`src/rtl/data_mem_access.sv`:
```
// Memory-stage load/store access unit: one word-aligned bus transaction per legal
// request, pipeline stall until the bus responds, registered raw load result and error reporting.
module data_mem_access #(
    parameter int unsigned TIMEOUT_CYCLES = 255
) (
    input  logic        clk,
    input  logic        rst,
    input  logic        ReqValid,
    input  logic [2:0]  LoadType,
    input  logic [1:0]  StoreType,
    input  logic [31:0] Addr,
    input  logic [31:0] StoreData,
    output logic        BusReq,
    output logic        BusWe,
    output logic [31:0] BusAddr,
    output logic [31:0] BusWdata,
    output logic [3:0]  BusByteEn,
    input  logic [31:0] BusRdata,
    input  logic        BusReady,
    output logic        Stall,
    output logic [31:0] RdataOut,
    output logic [1:0]  LoadedBytesSelect,
    output logic [2:0]  RegWriteOut,
    output logic        Err,
    output logic [1:0]  ErrCause,
    output logic [31:0] ErrAddr
);

    localparam logic [2:0] NOREGWRITE = 3'd0;
    localparam logic [2:0] LB         = 3'd1;
    localparam logic [2:0] LH         = 3'd2;
    localparam logic [2:0] LW         = 3'd3;
    localparam logic [2:0] LBU        = 3'd4;
    localparam logic [2:0] LHU        = 3'd5;

    localparam logic [1:0] ST_NONE = 2'b00;
    localparam logic [1:0] ST_SB   = 2'b01;
    localparam logic [1:0] ST_SH   = 2'b10;
    localparam logic [1:0] ST_SW   = 2'b11;

    localparam logic [1:0] CAUSE_MISALIGN = 2'b01;
    localparam logic [1:0] CAUSE_TIMEOUT  = 2'b10;
    localparam logic [1:0] CAUSE_BOTH     = 2'b11;

    localparam logic [15:0] TIMEOUT_LAST = 16'(TIMEOUT_CYCLES - 32'd1);

    typedef enum logic [0:0] {
        IDLE = 1'b0,
        WAIT = 1'b1
    } state_t;

    function automatic logic [3:0] lane_mask(input logic [1:0] st, input logic [1:0] off);
        case (st)
            ST_SB:   lane_mask = 4'b0001 << off;
            ST_SH:   lane_mask = 4'b0011 << off;
            ST_SW:   lane_mask = 4'b1111;
            default: lane_mask = 4'b0000;
        endcase
    endfunction

    function automatic logic [31:0] lane_data(input logic [1:0] st, input logic [31:0] d);
        case (st)
            ST_SB:   lane_data = {4{d[7:0]}};
            ST_SH:   lane_data = {2{d[15:0]}};
            ST_SW:   lane_data = d;
            default: lane_data = 32'd0;
        endcase
    endfunction

    // Byte accesses are always aligned; halfwords need an even address, words a multiple of four.
    function automatic logic misaligned(input logic [2:0] lt, input logic [1:0] st,
                                        input logic [1:0] off);
        if (st != ST_NONE) begin
            case (st)
                ST_SH:   misaligned = off[0];
                ST_SW:   misaligned = |off;
                default: misaligned = 1'b0;
            endcase
        end else begin
            case (lt)
                LH, LHU: misaligned = off[0];
                LW:      misaligned = |off;
                LB, LBU: misaligned = 1'b0;
                default: misaligned = 1'b0;
            endcase
        end
    endfunction

    state_t      state_q, state_d;
    logic [15:0] cnt_q, cnt_d;
    logic        bus_req_q, bus_req_d;
    logic        bus_we_q, bus_we_d;
    logic [31:0] bus_addr_q, bus_addr_d;
    logic [31:0] bus_wdata_q, bus_wdata_d;
    logic [3:0]  bus_be_q, bus_be_d;
    logic [2:0]  load_type_q, load_type_d;
    logic [1:0]  off_q, off_d;
    logic [31:0] req_addr_q, req_addr_d;
    logic [31:0] rdata_q, rdata_d;
    logic [1:0]  lbs_q, lbs_d;
    logic [2:0]  reg_write_q, reg_write_d;
    logic        err_q, err_d;
    logic [1:0]  err_cause_q, err_cause_d;
    logic [31:0] err_addr_q, err_addr_d;

    logic is_load_s;
    logic is_store_s;
    logic access_s;
    logic both_s;
    logic legal_s;
    logic timeout_hit_s;

    assign is_load_s     = (LoadType != NOREGWRITE);
    assign is_store_s    = (StoreType != ST_NONE);
    assign access_s      = ReqValid && (is_load_s || is_store_s);
    assign both_s        = is_load_s && is_store_s;
    assign legal_s       = access_s && !both_s && !misaligned(LoadType, StoreType, Addr[1:0]);
    assign timeout_hit_s = (state_q == WAIT) && !BusReady && (cnt_q == TIMEOUT_LAST);

    assign Stall = !rst && (((state_q == IDLE) && legal_s) ||
                            ((state_q == WAIT) && !BusReady && !timeout_hit_s));

    // Next-state, bus launch/teardown, load result capture and error reporting.
    always_comb begin
        state_d     = state_q;
        cnt_d       = cnt_q;
        bus_req_d   = bus_req_q;
        bus_we_d    = bus_we_q;
        bus_addr_d  = bus_addr_q;
        bus_wdata_d = bus_wdata_q;
        bus_be_d    = bus_be_q;
        load_type_d = load_type_q;
        off_d       = off_q;
        req_addr_d  = req_addr_q;
        rdata_d     = rdata_q;
        lbs_d       = lbs_q;
        reg_write_d = NOREGWRITE;
        err_d       = 1'b0;
        err_cause_d = err_cause_q;
        err_addr_d  = err_addr_q;

        case (state_q)
            IDLE: begin
                if (legal_s) begin
                    state_d     = WAIT;
                    cnt_d       = 16'd0;
                    bus_req_d   = 1'b1;
                    bus_we_d    = is_store_s;
                    bus_addr_d  = {Addr[31:2], 2'b00};
                    bus_wdata_d = lane_data(StoreType, StoreData);
                    bus_be_d    = lane_mask(StoreType, Addr[1:0]);
                    load_type_d = LoadType;
                    off_d       = Addr[1:0];
                    req_addr_d  = Addr;
                end else if (access_s) begin
                    err_d       = 1'b1;
                    err_cause_d = both_s ? CAUSE_BOTH : CAUSE_MISALIGN;
                    err_addr_d  = Addr;
                end else begin
                    state_d = IDLE;
                end
            end
            WAIT: begin
                if (BusReady || timeout_hit_s) begin
                    state_d     = IDLE;
                    bus_req_d   = 1'b0;
                    bus_we_d    = 1'b0;
                    bus_addr_d  = 32'd0;
                    bus_wdata_d = 32'd0;
                    bus_be_d    = 4'b0000;
                end else begin
                    cnt_d = cnt_q + 16'd1;
                end

                if (BusReady && !bus_we_q) begin
                    reg_write_d = load_type_q;
                    rdata_d     = BusRdata;
                    lbs_d       = off_q;
                end else if (timeout_hit_s) begin
                    err_d       = 1'b1;
                    err_cause_d = CAUSE_TIMEOUT;
                    err_addr_d  = req_addr_q;
                end else begin
                    reg_write_d = NOREGWRITE;
                end
            end
            default: begin
                state_d = IDLE;
            end
        endcase
    end

    // State and output registers with synchronous reset.
    always_ff @(posedge clk) begin
        if (rst) begin
            state_q     <= IDLE;
            cnt_q       <= 16'd0;
            bus_req_q   <= 1'b0;
            bus_we_q    <= 1'b0;
            bus_addr_q  <= 32'd0;
            bus_wdata_q <= 32'd0;
            bus_be_q    <= 4'b0000;
            load_type_q <= NOREGWRITE;
            off_q       <= 2'b00;
            req_addr_q  <= 32'd0;
            rdata_q     <= 32'd0;
            lbs_q       <= 2'b00;
            reg_write_q <= NOREGWRITE;
            err_q       <= 1'b0;
            err_cause_q <= 2'b00;
            err_addr_q  <= 32'd0;
        end else begin
            state_q     <= state_d;
            cnt_q       <= cnt_d;
            bus_req_q   <= bus_req_d;
            bus_we_q    <= bus_we_d;
            bus_addr_q  <= bus_addr_d;
            bus_wdata_q <= bus_wdata_d;
            bus_be_q    <= bus_be_d;
            load_type_q <= load_type_d;
            off_q       <= off_d;
            req_addr_q  <= req_addr_d;
            rdata_q     <= rdata_d;
            lbs_q       <= lbs_d;
            reg_write_q <= reg_write_d;
            err_q       <= err_d;
            err_cause_q <= err_cause_d;
            err_addr_q  <= err_addr_d;
        end
    end

    assign BusReq            = bus_req_q;
    assign BusWe             = bus_we_q;
    assign BusAddr           = bus_addr_q;
    assign BusWdata          = bus_wdata_q;
    assign BusByteEn         = bus_be_q;
    assign RdataOut          = rdata_q;
    assign LoadedBytesSelect = lbs_q;
    assign RegWriteOut       = reg_write_q;
    assign Err               = err_q;
    assign ErrCause          = err_cause_q;
    assign ErrAddr           = err_addr_q;

endmodule

```
`config.mk`:
```
export PLATFORM = ihp-sg13g2
export DESIGN_NAME = data_mem_access
export DESIGN_NICKNAME = d
export VERILOG_FILES = /design/src/rtl/data_mem_access.sv
export SDC_FILE = /design/constraint.sdc
export NUM_CORES = 1
export LEC_CHECK = 0
export BUFFER_PORTS_ARGS = -buffer_cell sg13g2_buf_2
export CAP_MARGIN = 0
export CORE_MARGIN = 25
export CORE_UTILIZATION = 50
export DETAILED_ROUTE_END_ITERATION = 8
export PLACE_DENSITY_LB_ADDON = 0.08
export SLEW_MARGIN = 20
export SYNTH_ARGS = -nofsm -noshare
export SYNTH_HDL_FRONTEND = slang
export SYNTH_SLANG_ARGS = --single-unit
```
`constraint.sdc`:
```
create_clock -name clk -period 1.83 [get_ports clk]
set_input_delay 0.0915 -clock clk [delete_from_list [all_inputs] [get_ports clk]]
set_output_delay 0.0915 -clock clk [all_outputs]
set_load 0.01 [all_outputs]
```
* After elaboration in Yosys (flattened, before gate mapping)
Cells that the tools add are included.
** Word-level totals
- Register bits after elaboration :: 196
- Output and inout bits :: 143
** Cells by class
- $add $sub $neg :: 1
- Equal/unequal tests :: 14
- Shift-type cells :: 2
- Multiplexer cells :: 40
- Bitwise operators :: 2
- Reduce and logical (&&, ||, !) cells :: 29
** Operators with widths (count)
- 32-bit 2-to-1 mux :: 7
- 32-bit case mux with 2 select lines :: 3
- 32-bit case mux with 3 select lines :: 1
- 16-bit 2-to-1 mux :: 2
- 16-bit case mux with 2 select lines :: 1
- 16-bit by 1-bit adder with 16-bit output, second input constant :: 1
- 16-bit by 8-bit equality test with 1-bit output, second input constant :: 1
- 1-bit case mux with 2 select lines :: 6
- 4-bit case mux with 3 select lines :: 1
- 1-bit logical AND :: 10
- 1-bit 2-to-1 mux :: 10
- 2-bit 2-to-1 mux :: 5
- 2-bit inequality test, second input constant :: 5
- 4-bit 2-to-1 mux :: 2
- 4-bit case mux with 2 select lines :: 1
- 2-bit AND reduction :: 4
- 3-bit by 2-bit equality test with 1-bit output, second input constant :: 2
- 1-bit zero test :: 6
- 2-bit equality test, second input constant :: 2
- 2-bit by 1-bit inequality test with 1-bit output, second input constant :: 2
- 2-bit case mux with 2 select lines :: 1
- 4-bit AND reduction :: 1
- 2-bit OR reduction :: 2
- 1-bit by 2-bit << shifter with 4-bit output, first input constant :: 1
- other kinds (8) :: 11

* Logic depth before layout (Yosys ltp)
Gate-level depths: netlist (run 1).
- Depth after elaboration :: 9
- Mapped depth :: 10
- Mapped depth without buffers :: 6

* Least setup slack after synthesis (run 1)
Ideal clock, no wire load.
- Path kind :: register to register
- Start :: register cnt_q[2]
- End :: register err_addr_q[10] (netlist: ErrAddr[10])
- Library setup time :: 128 ps
- Arrival time :: 1225 ps
- Setup slack :: 477 ps
- Stages on the path, launching flop included :: 10
- Buffers on the path :: 3
- Clock period less this slack :: 1353 ps
- Cell sequence :: dfrbpq_1 and4_1 buf_4 nand4_1 nor4_2 a21o_1 buf_8 buf_16 nor2_2 nor3_2
** On the way
- Longest elaborated chain between the ends :: 4
** RTL lines
- from (decl) :: RTL line 90 : logic [15:0] cnt_q, cnt_d;
- from (signal assigned) :: RTL line 214 : cnt_q <= cnt_d;
- 16-bit by 8-bit equality test with 1-bit output :: RTL line 118 : assign timeout_hit_s = (state_q == WAIT) && !BusReady && (cnt_q == TIMEOUT_LAST);
- 1-bit logical AND :: RTL line 118
- 2-bit by 1-bit inequality test with 1-bit output (no source line)
- 4-bit AND reduction (no source line)
- to (signal assigned) :: RTL line 228 : err_addr_q <= err_addr_d;
- to (decl) :: RTL line 104 : logic [31:0] err_addr_q, err_addr_d;
Every way passes these cells.
A chain may end at the register's enable or synchronous reset.

* Worst setup path in the final report (run 1)
- Start :: register cnt_q[1]
- End :: output port Stall
** On the way
- Longest elaborated chain between the ends :: 6
** RTL lines
- 16-bit by 8-bit equality test with 1-bit output :: RTL line 118
- 1-bit logical AND :: RTL line 118
- 1-bit zero test :: RTL line 121 : ((state_q == WAIT) && !BusReady && !timeout_hit_s));
- 1-bit logical AND :: RTL line 121
- 1-bit logical OR :: RTL line 120 : assign Stall = !rst && (((state_q == IDLE) && legal_s) ||
- 1-bit logical AND :: RTL line 120
- to (decl) :: RTL line 20 : output logic Stall,
Every way passes these cells.

==> results of run 1 <==
per-stage QoR:
step / cells / setup WS (ns) / power (uW) / util [%]
after floorplan: 1176 / 0.477 / 6480 / -
after global placement: 1447 / 0.165 / 6740 / 61.5
after detailed placement: 1448 / 0.0657 / 6750 / 61.5
after CTS: 1574 / 0.0164 / 10700 / 69.8
after global routing: 1578 / 0.00561 / 11000 / 69.9
final: 1578 / 0.155 / 10700 / 69.9
per-layer routing:
metal | vias to the layer above | wire, microns | track usage (%) | share of wire [%]
Metal1 | 4393 | - | - | -
Metal2 | 3738 | 21700 | 23.9 | 53
Metal3 | 142 | 18400 | 15.4 | 45
Metal4 | 0 | 815 | 0 | 2.0
Metal5 | - | 0 | 0 | 0
worst max-delay path: cells and delay by family, from the launching register on:
kind	cells	cell delay, ns
buffers and inverters	2	0.26
AND/OR/NAND/NOR	2	0.44
flip-flops	1	0.22
AO/OA/AOI/OAI	2	0.29
layout make-up:
type | count | area [sq um] | area share, %
clock buffer | 49 | 1500 | 6.40
sequential | 192 | 9410 | 40.0
multi-input combinational | 658 | 6500 | 27.7
tie | 194 | 1410 | 6.00
inverter | 55 | 299 | 1.27
timing repair buffer | 430 | 4370 | 18.6
cell usage in the layout, fill, tap and decap left out:
master and instances:
sg13g2_dlygate4sd3_1 77, sg13g2_nor4_1 1, sg13g2_nor2_2 70, sg13g2_nand3_1 10, sg13g2_tiehi 192, sg13g2_and3_1 2
sg13g2_buf_1 94, sg13g2_nand3b_1 2, sg13g2_buf_4 4, sg13g2_a22oi_1 17, sg13g2_or2_1 6, sg13g2_dfrbpq_1 192
sg13g2_and2_1 6, sg13g2_a21o_1 30, sg13g2_and4_1 3, sg13g2_a21o_2 1, sg13g2_nor4_2 1, sg13g2_o21ai_1 56
sg13g2_nand4_1 4, sg13g2_nor3_2 31, sg13g2_nand2b_1 5, sg13g2_mux2_1 34, sg13g2_xnor2_1 11, sg13g2_buf_16 16
sg13g2_nand2_1 195, sg13g2_a21oi_2 1, sg13g2_nor2b_1 15, sg13g2_a221oi_1 4, sg13g2_nor3_1 6, sg13g2_buf_2 251
sg13g2_nor2_1 34, sg13g2_buf_8 37, sg13g2_a21oi_1 113, sg13g2_tielo 2, sg13g2_inv_1 55
repair_timing:
| action | in CTS | in global routing |
|---|---|---|
| resized for setup | 0 | 2 |
| hold buffers | 77 | 0 |
| setup buffers | 0 | 4 |
| hold endpoints to repair | 109 | 0 |
| setup endpoints to repair | 0 | 22 |
flip-flops by register name, summed over array words and instances, names as in the netlist, 4 cells and up:
register and count:
BusAddr 30, BusByteEn 4, BusWdata 32, ErrAddr 32, RdataOut 32, cnt_q 16
req_addr_q 31
power breakdown:
group | internal, uW | total (uW) | switching [uW]
combinational | 403 | 874 | 471
sequential | 5880 | 5930 | 57.9
clock | 2590 | 3860 | 1260
total | 8870 | 10700 | 1790
worst paths after layout:
path                                      from        endpoint  slack, ns  depth (start not counted)
worst max-delay path                  cnt_q[1]           Stall       0.15                          6
worst min register to register  load_type_q[1]  RegWriteOut[1]       0.27                          1
worst min-delay path              StoreData[9]     BusWdata[9]       0.02                          4
worst max register to register        cnt_q[1]     ErrAddr[29]       0.19                          7
kinds of logic after synthesis:
kind of cell           synth area share, %
AND/OR/NAND/NOR                       20.4
other                               0.0838
XOR/XNOR                             0.922
multiplexers                          3.56
AO/OA/AOI/OAI                         12.6
buffers and inverters                 8.09
flip-flops                            54.3
==> impl_metrics.ini, run 1 <==
[sta]
hold-worst-slack_ns = 0.0239
fin_skew_ns = 0.00496
setup_violations = 0
finalMaxSlewViolations = 0
fin_crit_sh_pct = 91.5
unrepaired_setup_endpoints_after_global_routing = no
worst_slew_pin_slew_ns = 0.479
timing.max_slew.rel_slack_pct = 80.9
final_sum_of_negative_setup_slack_ns = 0
drv_fanout = 1
hold_viol = 0
finalWorstPathRequiredPeriod_ns = 1.68
max_freq_mhz = 597

[route]
via_per_inst = 5.24
detail_route.first_pass.iterations = 5
final_antenna_net_count = 0
drt-wirelength-per-cell_microns = 25.9
dr_total_vias = 8273
wl_microns = 40900
drc = 0
drtIter0Drc = 399

[floorplanning]
pin_count = 248
area_inside_the_core_boundary_sq_um = 33600
die_h_microns = 236
tap_cells = 0
die_area_sq_um = 55700
fp.dieW_microns = 236
row_count = 48
floorplan.initialDensity_pct = 51.5

[synth]
post_synth_most_frequent_cells = 195 x sg13g2_nand2_1, 192 x sg13g2_dfrbpq_1, 113 x sg13g2_a21oi_1, 70 x sg13g2_nor2_2, 56 x sg13g2_o21ai_1
postSynthRegisterBits = 192
synth_top_area_share_pct = 54.3
ys_types = 33
netlist.top_cell.by_area = sg13g2_dfrbpq_1
yosysSeqAreaShare_pct = 54.3
synthesis.instances = 984
postSynth.topFlopCell = sg13g2_dfrbpq_1
top_cells_by_area_synth = sg13g2_dfrbpq_1 54%, sg13g2_nand2_1 8.2%, sg13g2_a21oi_1 5.9%
postSynthAreaPerCell_sq_um = 17.6
post_synth_instance_area_sq_um = 17300
yosysWarnings = 1
most_common_cell_in_the_netlist = sg13g2_nand2_1

[clock_tree]
tritoncts = done
cts_made_buffers = 49
ctsHtreeMaxLevel = 5
worst_skew_pair.late_latency_ns = 0.37
path_clk_slew_ns = 0.03
tritoncts_num_sinks = 192
cts.root.buffer_cell = sg13g2_buf_8
cts-root-to-sink-buffers = 3

[pwr]
total_leakage_power_uw = 0.795
ir_drop_mv = 8.74
pwr_density_cell_nw_per_um2 = 454

[global_route]
global_route_wire_length_before_repair_microns = 61000
grt.overflow.total = 0
grt_pass1_vias = 8617
number_of_antenna_violations_at_the_first_check_in_global_routing = 0
grt_usage_pct = 9.61
grt_max_degree = 17

[final_layout]
layout_cell_share_with_drive_strength_beyond_1_pct = 26.1
design_area_sq_um = 23500
n_fill_cell = 1590
final_net_count = 1685
num_antenna_cells = 0
syn_to_final_growth_pct = 35.6

[critical_path]
maximum_fanout_along_the_worst_path = 8
timing.critical_path.slowest_cell_delay_ns = 0.22
worstSetupStartpointType = register
criticalPathCategory = reg2out
crit_path_top_delay_cell = sg13g2_dfrbpq_1
crit_path_top_cell_by_count = sg13g2_buf_2
setup.worst_path.end_class = output pin
crit_chain = and4_1 -> nand4_1 -> o21ai_1 -> buf_2 -> a21oi_1 -> buf_2
worstPathArrival_ns = 1.58
crit_required_ns = 1.74

[placed_design]
gp_routability_congestion = 0.581
io_buffer_count = 245
dpl_cell_area_sq_um = 20700
place_hpwl_microns = 31300

[worst_hold_path]
type_of_the_tightest_min_delay_check = in2reg

[job]
maxCapViolations = 0

[run_status]
failed_checks = max-fanout violations
status = finished, violations left
No activity file was read; power rests on OpenSTA's default activity.
==> inputs of run 2 (changes only) <==
- CORE_UTILIZATION: 50 -> 40
==> impl_metrics.ini, run 2 (synthesis gave the netlist of run 1 again) <==
[global_route]
grt.overflow.total = 0
number_of_antenna_violations_at_the_first_check_in_global_routing = 0
global_route_wire_length_before_repair_microns = 61800
grt_pass1_vias = 8821
grt_max_degree = 17
grt_usage_pct = 8.18

[route]
drc = 0
drt-wirelength-per-cell_microns = 25.9
via_per_inst = 5.07
dr_total_vias = 8028
wl_microns = 40900
final_antenna_net_count = 0
drtIter0Drc = 316
detail_route.first_pass.iterations = 4

[critical_path]
crit_path_top_delay_cell = sg13g2_dfrbpq_1
critical-path-top-delay-family = simple AND/OR/NAND/NOR gates
crit_chain = and4_1 -> nand4_1 -> buf_2 -> nor4_2 -> a21o_1 -> buf_8 -> buf_1 -> nor2_2 -> nor3_2
setup.worst_path.end_class = register
crit_required_ns = 2.08
worstPathArrival_ns = 1.94
cp.buffers_inverters = 3
criticalPathCategory = reg2reg
worstSetupStartpointType = register
timing.critical_path.slowest_cell_delay_ns = 0.23
maximum_fanout_along_the_worst_path = 8

[pwr]
pwr_density_cell_nw_per_um2 = 454
ir_drop_mv = 6.71
post-layout-total-power_uw = 10700
total_leakage_power_uw = 1.32

[placed_design]
placed_cells = 1450
pre_cts_slack_ns = 0.0905
io_buffer_count = 245
gp_routability_congestion = 0.587
place_hpwl_microns = 31900

[floorplanning]
area_inside_the_core_boundary_sq_um = 42300
die_area_sq_um = 66600
row_count = 54
fp.dieW_microns = 258
pin_count = 248
die_h_microns = 258
floorplan.initialDensity_pct = 40.9
tap_cells = 0

[final_layout]
final_cell_count_no_fill = 1583
n_fill_cell = 2372
num_antenna_cells = 0
most-common-layout-cells = 257 x sg13g2_buf_2, 195 x sg13g2_nand2_1, 192 x sg13g2_dfrbpq_1, 192 x sg13g2_tiehi, 113 x sg13g2_a21oi_1
final_net_count = 1690
layout_cell_share_with_drive_strength_beyond_1_pct = 26.3
final_common_cell = sg13g2_buf_2
syn_to_final_growth_pct = 36.1

[clock_tree]
ctsHtreeMaxLevel = 5
cts-root-to-sink-buffers = 3
cts_made_buffers = 49
post_cts_resized = 0
tritoncts = done
cts.root.buffer_cell = sg13g2_buf_8
path_clk_slew_ns = 0.03
tritoncts_num_sinks = 192
worst_skew_pair.late_latency_ns = 0.38

[sta]
drv_fanout = 1
final_critical_path_setup_slack_ns = 0.135
finalMaxSlewViolations = 0
fin_skew_ns = 0.00857
unrepaired_setup_endpoints_after_global_routing = no
max_freq_mhz = 590
fin_crit_sh_pct = 92.6
hold_viol = 0
setup_violations = 0
final_sum_of_negative_setup_slack_ns = 0
timing.max_slew.rel_slack_pct = 85.2
worst_slew_pin_slew_ns = 0.370
finalWorstPathRequiredPeriod_ns = 1.70

[worst_hold_path]
type_of_the_tightest_min_delay_check = in2reg

[job]
maxCapViolations = 0

[run_status]
failed_checks = max-fanout violations
status = finished, violations left
[run 2: changes by cell type in the layout (fill, tap and decap cells not counted), sizes merged]
cell and change:
buf +4, dlygate4sd3 +1
[run 2: worst register-to-register path, stage by stage (launching register included)]
cell and delay [ns]:
sg13g2_dfrbpq_1 0.23, sg13g2_and4_1 0.22, sg13g2_nand4_1 0.12, sg13g2_buf_2 0.13, sg13g2_nor4_2 0.19, sg13g2_a21o_1 0.18
sg13g2_buf_8 0.12, sg13g2_buf_1 0.23, sg13g2_nor2_2 0.08, sg13g2_nor3_2 0.09
[run 2: cell type report]
| class | instances | area, sq um | share of cell area (%) |
|---|---|---|---|
| Multi-Input combinational cell | 658 | 6500 | 27.6 |
| Clock buffer | 49 | 1500 | 6.38 |
| Inverter | 55 | 299 | 1.27 |
| Tie cell | 194 | 1410 | 5.97 |
| Sequential cell | 192 | 9410 | 39.9 |
| Timing Repair Buffer | 435 | 4450 | 18.9 |
[run 2: per-layer routing]
metal | wire length, microns | part of all wire, % | track usage [%] | up-vias
Metal5 | 12 | 0.029 | 0 | -
Metal4 | 441 | 1.1 | 0 | 2
Metal3 | 19500 | 48 | 14.1 | 61
Metal2 | 21000 | 51 | 19.1 | 3565
Metal1 | - | - | - | 4400
[run 2: through the flow]
step | hold WS (ns) | utilization [%] | cell area [sq um]
finish | 0.0250 | 55.7 | 23600
detailed placement | 0.268 | 49.0 | 20700
global route | 0.00858 | 55.7 | 23600
floorplan | 0.187 | - | 18700
global placement | 0.263 | 49.0 | 20700
CTS | 0.00163 | 55.6 | 23500
[run 2: what timing repair did]
item                                    4_1_cts  5_1_grt
pin swaps                                     1        3
hold buffers                                 78        0
endpoints found under the setup margin        1        9
setup buffers                                 1        5
cloned                                        0        0
hold endpoints to repair                    113        0
[run 2: path summary, 6_finish.rpt]
path	from	to	slack, ns	depth (start not counted)
worst max register to register	cnt_q[1]	ErrAddr[30]	0.13	9
worst max-delay path	cnt_q[1]	ErrAddr[30]	0.13	9
worst min register to register	load_type_q[2]	RegWriteOut[2]	0.28	1
worst min-delay path	StoreData[13]	BusWdata[29]	0.03	5
[run 2: report_power, final]
| group | switching, uW | total, uW | internal [uW] |
|---|---|---|---|
| clock network | 1300 | 3900 | 2590 |
| registers | 56.0 | 5930 | 5880 |
| logic | 463 | 872 | 408 |
| total | 1820 | 10700 | 8880 |
==> inputs of run 3 (changes only) <==
==> constraint.sdc (replaced) <==
create_clock -name clk -period 1.83 [get_ports clk]
set_input_delay 0.366 -clock clk [delete_from_list [all_inputs] [get_ports clk]]
set_output_delay 0.366 -clock clk [all_outputs]
set_load 0.01 [all_outputs]
==> impl_metrics.ini, run 3 (synthesis gave the netlist of run 1 again) <==
[run_status]
status = finished, violations left
failed_checks = max-fanout violations

[sta]
finalWorstPathRequiredPeriod_ns = 1.71
final_sum_of_negative_setup_slack_ns = 0
max_freq_mhz = 584
hold_viol = 0
timing.max_slew.rel_slack_pct = 84.6
drv_fanout = 1
worst_slew_pin_slew_ns = 0.385
fin_crit_sh_pct = 93.6
finalMaxSlewViolations = 0
setup_violations = 0
fin_skew_ns = 0.0197
unrepaired_setup_endpoints_after_global_routing = no

[global_route]
number_of_antenna_violations_at_the_first_check_in_global_routing = 0
grt_usage_pct = 8.00
grt.overflow.total = 0
grt_max_degree = 17
global_route_wire_length_before_repair_microns = 60000
grt_pass1_vias = 8485

[placed_design]
gp_routability_congestion = 0.584
io_buffer_count = 245
place_hpwl_microns = 32500

[pwr]
internal_power_uw = 8810
total_leakage_power_uw = 1.35
switching_power_uw = 1810
power.share.combinational_pct = 7.5
power.switching_fraction_pct = 17.0
post-layout-total-power_uw = 10600
clockPowerShare_pct = 36.7
power_frac_seq_pct = 55.8
ir_drop_mv = 10.9
pwr_density_cell_nw_per_um2 = 472

[route]
drt-wirelength-per-cell_microns = 26.5
drc = 0
via_per_inst = 5.12
detail_route.first_pass.iterations = 4
wl_microns = 40300
drtIter0Drc = 345
dr_total_vias = 7792
final_antenna_net_count = 0

[job]
maxCapViolations = 0

[critical_path]
criticalPathCategory = reg2out
crit_chain = and4_2 -> nand4_1 -> o21ai_1 -> a21oi_2 -> buf_2
reg2reg_slack_ns = 0.20
maximum_fanout_along_the_worst_path = 5
crit-reg2reg-launch = cnt_q[1]
worst_reg2reg_path_length_in_cells = 10
setup.worst_path.end_class = output pin
crit_path_top_delay_cell = sg13g2_dfrbpq_1
crit_required_ns = 1.46
worstPathArrival_ns = 1.35
timing.critical_path.slowest_cell_delay_ns = 0.23
worstSetupStartpointType = register
regToRegEndpoint = BusWdata[4]

[final_layout]
final_common_cell = sg13g2_buf_2
num_antenna_cells = 0
syn_to_final_growth_pct = 30.0
most-common-layout-cells = 260 x sg13g2_buf_2, 195 x sg13g2_nand2_1, 192 x sg13g2_dfrbpq_1, 192 x sg13g2_tiehi, 112 x sg13g2_a21oi_1
final_net_count = 1629
layout_cell_share_with_drive_strength_beyond_1_pct = 28.3

[clock_tree]
cts-root-to-sink-buffers = 3
tritoncts_num_sinks = 192
worst_skew_pair.late_latency_ns = 0.38
cts_hold_buffers = 0
cts.root.buffer_cell = sg13g2_buf_8
tritoncts = done
ctsHtreeMaxLevel = 5
path_clk_slew_ns = 0.03
cts_made_buffers = 49

[floorplanning]
area_inside_the_core_boundary_sq_um = 42300
die_h_microns = 258
die_area_sq_um = 66600
fp.dieW_microns = 258
pin_count = 248
row_count = 54
tap_cells = 0
floorplan.initialDensity_pct = 40.9

[worst_hold_path]
hold_depth = 3
hold_end = BusAddr[5]
timing.hold.worst.start = Addr[5]
type_of_the_tightest_min_delay_check = in2reg
==> run 3: cell types whose count changed in the layout (fill, tap and decap cells not counted) <==
| cell | delta |
|---|---|
| sg13g2_a21oi_1 | -1 |
| sg13g2_a21oi_2 | +1 |
| sg13g2_and4_1 | -1 |
| sg13g2_and4_2 | +1 |
| sg13g2_buf_1 | +5 |
| sg13g2_buf_2 | +3 |
| sg13g2_buf_4 | +7 |
| sg13g2_buf_8 | +2 |
| sg13g2_dlygate4sd3_1 | -78 |
==> run 3: layer usage <==
layer   share of wire [%]  wire length [microns]  global-route usage [%]
Metal5                  0                      0                       0
Metal4               0.64                    257                  0.0131
Metal2                 50                  20200                    18.3
Metal3                 49                  19800                    14.1
==> run 3: power by group through the flow <==
| stage | combinational (uW) | sequential (uW) | clock, uW |
|---|---|---|---|
| after floorplan | 483 | 6000 | 0 |
| after global placement | 794 | 5980 | 0 |
| after detailed placement | 796 | 5990 | 0 |
| after CTS | 800 | 5930 | 3970 |
| after global routing | 885 | 5940 | 4160 |
| final | 791 | 5930 | 3900 |
==> run 3: worst max-delay path, delay by kind of cell (launching register included) <==
family                 cells  cell delay [ns]
and+or+nand+nor            2             0.37
AOI/OAI and AO/OA          2             0.28
buffers and inverters      1             0.10
DFF                        1             0.23
==> run 3: how the worst max path moves through the flow <==
stage	startpoint	endpoint	slack, ns	cells after the start
after floorplan	Addr[0]	Stall	0.15	8
after global placement	Addr[1]	BusAddr[27]	0.07	10
after detailed placement	Addr[1]	BusWdata[16]	0.04	9
after CTS	cnt_q[1]	Stall	0.06	5
after global routing	cnt_q[1]	Stall	0.005	5
final	cnt_q[1]	Stall	0.12	5
==> run 3: final cells by class <==
| type | instances | area (sq um) |
|---|---|---|
| flip-flops and latches | 192 | 9410 |
| tie cells | 194 | 1410 |
| multi-input cells | 658 | 6500 |
| clock buffers | 49 | 1500 |
| fillers | 2463 | 19800 |
| repair buffers | 374 | 3390 |
| inverters | 55 | 299 |
==> run 3: stage by stage <==
step	worst slack [ns]	instances	hold slack, ns	utilization, %	cell area [sq um]
6_report	0.117	1522	0.157	53.2	22500
5_1_grt	0.00528	1522	0.0994	53.2	22500
4_1_cts	0.0625	1518	0.134	53.1	22500
3_5_place_dp	0.0372	1467	0.288	49.5	21000
3_3_place_gp	0.0724	1467	0.285	49.5	21000
2_1_floorplan	0.152	1176	0.255	-	18700
==> run 3: timing repair <==
item / CTS / global route
pin swaps: 2 / 2
setup buffers: 2 / 4
resized for setup: 0 / 2
endpoints found under the setup margin: 1 / 1
